**config.mk**
```make
export PLATFORM = ihp-sg13g2
export DESIGN_NAME = sign_extend
export DESIGN_NICKNAME = d
export VERILOG_FILES = /design/src/rtl/sign_extend.sv
export SDC_FILE = /design/constraint.sdc
export NUM_CORES = 1
export LEC_CHECK = 0
export ABC_AREA = 0
export ABC_CLOCK_PERIOD_IN_PS = 2000
export BUFFER_PORTS_ARGS = -buffer_cell sg13g2_buf_4
export CAP_MARGIN = 20
export CORE_MARGIN = 20
export CORE_UTILIZATION = 40
export CTS_CLUSTER_SIZE = 6
export DETAILED_ROUTE_END_ITERATION = 16
export GPL_TIMING_DRIVEN = 0
export PLACE_DENSITY = 0.84
export SLEW_MARGIN = 10
export SYNTH_ARGS = -nofsm -noshare
export SYNTH_HDL_FRONTEND = slang
export SYNTH_SLANG_ARGS = --single-unit
export TNS_END_PERCENT = 50
```
**constraint.sdc**
```tcl
create_clock -name clk -period 2 [get_ports clk]
set_input_delay 0.4 -clock clk [delete_from_list [all_inputs] [get_ports clk]]
set_output_delay 0.4 -clock clk [all_outputs]
set_load 0.01 [all_outputs]
```
**src/rtl/sign_extend.sv**
```systemverilog
// Registered sign/zero extension of an immediate field of selectable width.
// Optional zero-extend select is built in when SIGN_EXTEND_ZEXT_EN is defined.
module sign_extend #(
    parameter int IN_W  = 21,
    parameter int OUT_W = 32
) (
    input  logic             clk,
    input  logic             rst_n,
    input  logic             in_valid,
    input  logic [IN_W-1:0]  A,
    input  logic [1:0]       width_sel,
`ifdef SIGN_EXTEND_ZEXT_EN
    input  logic             zext,
`endif
    output logic [OUT_W-1:0] out,
    output logic             out_valid
);

    // Field width selected by each width_sel code.
    function automatic int field_w(input int sel);
        case (sel)
            0:       return IN_W;
            1:       return 16;
            2:       return 12;
            default: return 8;
        endcase
    endfunction

    logic             zero_fill;
    logic [OUT_W-1:0] ext [4];
    logic [OUT_W-1:0] ext_sel;

`ifdef SIGN_EXTEND_ZEXT_EN
    assign zero_fill = zext;
`else
    assign zero_fill = 1'b0;
`endif

    // One extender per width code; a field wider than A is clamped to IN_W.
    for (genvar k = 0; k < 4; k++) begin : g_width
        localparam int W   = field_w(k);
        localparam int EFF = (W < IN_W) ? W : IN_W;

        if (EFF >= OUT_W) begin : g_trunc
            assign ext[k] = A[OUT_W-1:0];
        end else begin : g_ext
            logic fill;
            assign fill   = A[EFF-1] & ~zero_fill;
            assign ext[k] = {{(OUT_W-EFF){fill}}, A[EFF-1:0]};
        end
    end

    always_comb begin
        ext_sel = ext[width_sel];
    end

    // NOTE: sequential state uses non-blocking assignments so every register
    // samples pre-edge values; the data register is reset too, so no stale
    // result can ever be observed after reset.
    always_ff @(posedge clk or negedge rst_n) begin
        if (!rst_n) begin
            out       <= '0;
            out_valid <= 1'b0;
        end else begin
            out_valid <= in_valid;
            if (in_valid) begin
                out <= ext_sel;
            end
        end
    end

endmodule

```
==> impl_metrics.toml <==
[run_status]
status = "complete, no violations"

[drt]
postRouteAntennaNets = 0
detail_route.wirelength_mm = 4.78
avgViaCountPerCell = 5.50
wire_per_inst_um = 29.1
drc = 0
dr.pass1.iters = 4
vias = 902
drt_iter0_markers = 76

[finish]
layout_common_cells = "buf_4 (58), dfrbpq_1 (22), buf_1 (21), a22oi_1 (9)"
fill_cells = 211
stdcell_area_mm2 = 0.00280
final_common_cell = "buf_4"
seqCellArea_mm2 = 0.00108
area_growth_pct = 51.9
multiInputGateArea_um2 = 590
drive_above_1_share_pct = 43.9
antenna_cells = 0
nNetsFinal = 190

[power]
power_frac_comb_pct = 21.4
p_clk_share_pct = 14.9
cellLeakagePower_nw = 124
sw_frac_of_total_pct = 19.6
power.density_mw_per_mm2 = 364
p_sw_w = 0.000200
vdd.ir_drop.worst_mv = 2.21
p_int_w = 0.000819
pwr-share-seq_pct = 63.6

[timing]
fin_crit_ns = 1.19
fmax_mhz = 841
worst_slew_pin_slew_ns = 0.244
drv_fanout = 0
maxSlewHeadroom_pct = 90.3
setup_viol = 0
min_period_over_period_pct = 59.5
rsz0062_at_grt = "false"
fin_setup_tns_ns = 0
slew_violations = 0
hold_viol_final = 0
fin_skew_ns = 0

[worst_setup_path]
end_kind = "output port"
slowest_stage = "dfrbpq_1"
cp_max_fo = 8
crit_type = "reg2out"
cp_common_cell = "buf_1"
r2r_setup_slack_ns = 1.36
rr_worst_depth = 3
reg2reg_from = "out[30]"
critPathLaunch = "out[30]"
crit_path_max_incr_delay_ns = 0.21
r2r-end = "out[30]"
crit_path_start_kind = "flip-flop"
required_ns = 1.60
cp.arrival_ns = 0.79
cp_cell_sequence = "buf_1 -> buf_1 -> buf_4"

[job]
drv_cap = 0

[die]
num_io_pins = 59
dieHeight_um = 108
start_util_pct = 42.4
coreArea_mm2 = 0.00435
dieArea_mm2 = 0.0116
taps = 0
die_w_um = 108
rows = 17

[yosys]
synth_area_per_cell_um2 = 20.5
seq_area_frac_synth_pct = 58.5
yosysTopAreaCellShare_pct = 58.5
ys_types = 17
synth_nets = 116
synth_cells = 90
ys_seq_elements = 22
netlist_area_mm2 = 0.00184
ys_top_cells_by_area = "dfrbpq_1 (58%), mux2_1 (7.9%), mux2_2 (6.5%), a22oi_1 (5.3%), buf_1 (4.3%)"
synth_area_leader_cell = "dfrbpq_1"
yosysWarnings = 1

[clocking]
numCtsBuffers = 5
path_clk_slew_ns = 0.08
cts.path.max_buffers = 2
cts_sinks = 22
cts_tree = "built"
cts_hold_buffers = 0
h-tree-depth = 2
ctsResizeCount = 0
clockRootBuffer = "buf_2"
post-cts-setup-buffer-count = 0
clock_latency_ns = 0.19

[min_path]
hold_start = "in_valid"
hp-class = "in2reg"
hold_depth = 1
min_to = "out_valid"

[global_routing]
grt_start_max_net_pins = 9
grt_pass1_vias = 917
gr-max-usage-layer = "Metal2"
grt_pass1_wl_mm = 7.11
gr-usage-metal3_pct = 7.71
use_metal2_pct = 17.7
grt.overflow.total = 0
gr-usage-all-layers_pct = 6.04
antenna_found_initial = 0
groute.layer.metal4.usage_pct = 0

[placed_design]
dp_hpwl_mm = 3.97
gp_congestion = 0.477
dpl-instance-area_mm2 = 0.00274
io_buffer_count = 57
-- synth_stat cells --
cell and count:
dfrbpq_1 22, buf_1 11, a22oi_1 9, a21oi_1 8
mux2_1 8, mux2_2 6, nand2_1 6, inv_1 5
nand2b_1 4, nor2_1 4, a21oi_2 1, and3_1 1
buf_16 1, buf_2 1, buf_4 1, nand3_1 1
nor2b_1 1
-- logic make-up (layout without fill, tap and decap cells) --
group	after synthesis	count (layout)	share of synthesized area, %
mux	14	14	14.4
compound gates	18	18	10.0
simple gates	17	17	7.58
flops	22	22	58.5
buf+inv	19	93	9.55
-- power by group through the flow --
stage	combinational, W	sequential, W	clock, W
2_1_floorplan	0.0000669	0.000667	0
4_1_cts	0.000222	0.000648	0.000154
3_3_place_gp	0.000207	0.000660	0
3_5_place_dp	0.000220	0.000658	0
5_1_grt	0.000236	0.000651	0.000171
6_report	0.000218	0.000648	0.000152
-- final cells by class --
type                            count  share of cell area [%]
Timing Repair Buffer               67                    32.1
Sequential cell                    22                    38.5
Clock buffer                        5                    1.62
Inverter                            5                   0.972
Multi-Input combinational cell     49                    21.1
Buffer                             14                    5.31
Clock inverter                      2                   0.389
-- stage by stage --
stage	instances	setup WS, ns	hold WS, ns	power, W	util [%]
final	164	0.811	0.290	0.00102	64.4
after CTS	164	0.819	0.287	0.00102	64.4
after floorplan	90	1.08	0.299	0.000734	-
after detailed placement	157	0.635	0.294	0.000879	63.1
after global placement	147	0.922	0.290	0.000866	61.4
after global routing	164	0.763	0.266	0.00106	64.4
-- worst max-delay path: cells and delay by family (launching register included) --
kind                   cells  cell delay (ns)
buffers and inverters      3             0.37
DFF                        1             0.21
-- worst max path at each step --
stage          slack (ns)  cells past startpoint      end
6_report             0.81                      3  out[22]
3_5_place_dp         0.63                      6   out[7]
4_1_cts              0.82                      3  out[22]
5_1_grt              0.76                      3  out[22]
3_3_place_gp         0.92                      5  out[18]
2_1_floorplan        1.08                      4  out[16]
-- metal layers --
metal   vias to the layer above  wire [µm]  share of wire, %
Metal5                        -          0                 0
Metal4                        0         77               1.6
Metal3                       10       1750                37
Metal2                      427       2950                62
Metal1                      465          -                 -
-- flip-flops by register name, summed over array words and instances (netlist names) --
signal	cells
out	21
out_valid	1
(Power assumes the default switching activity.)
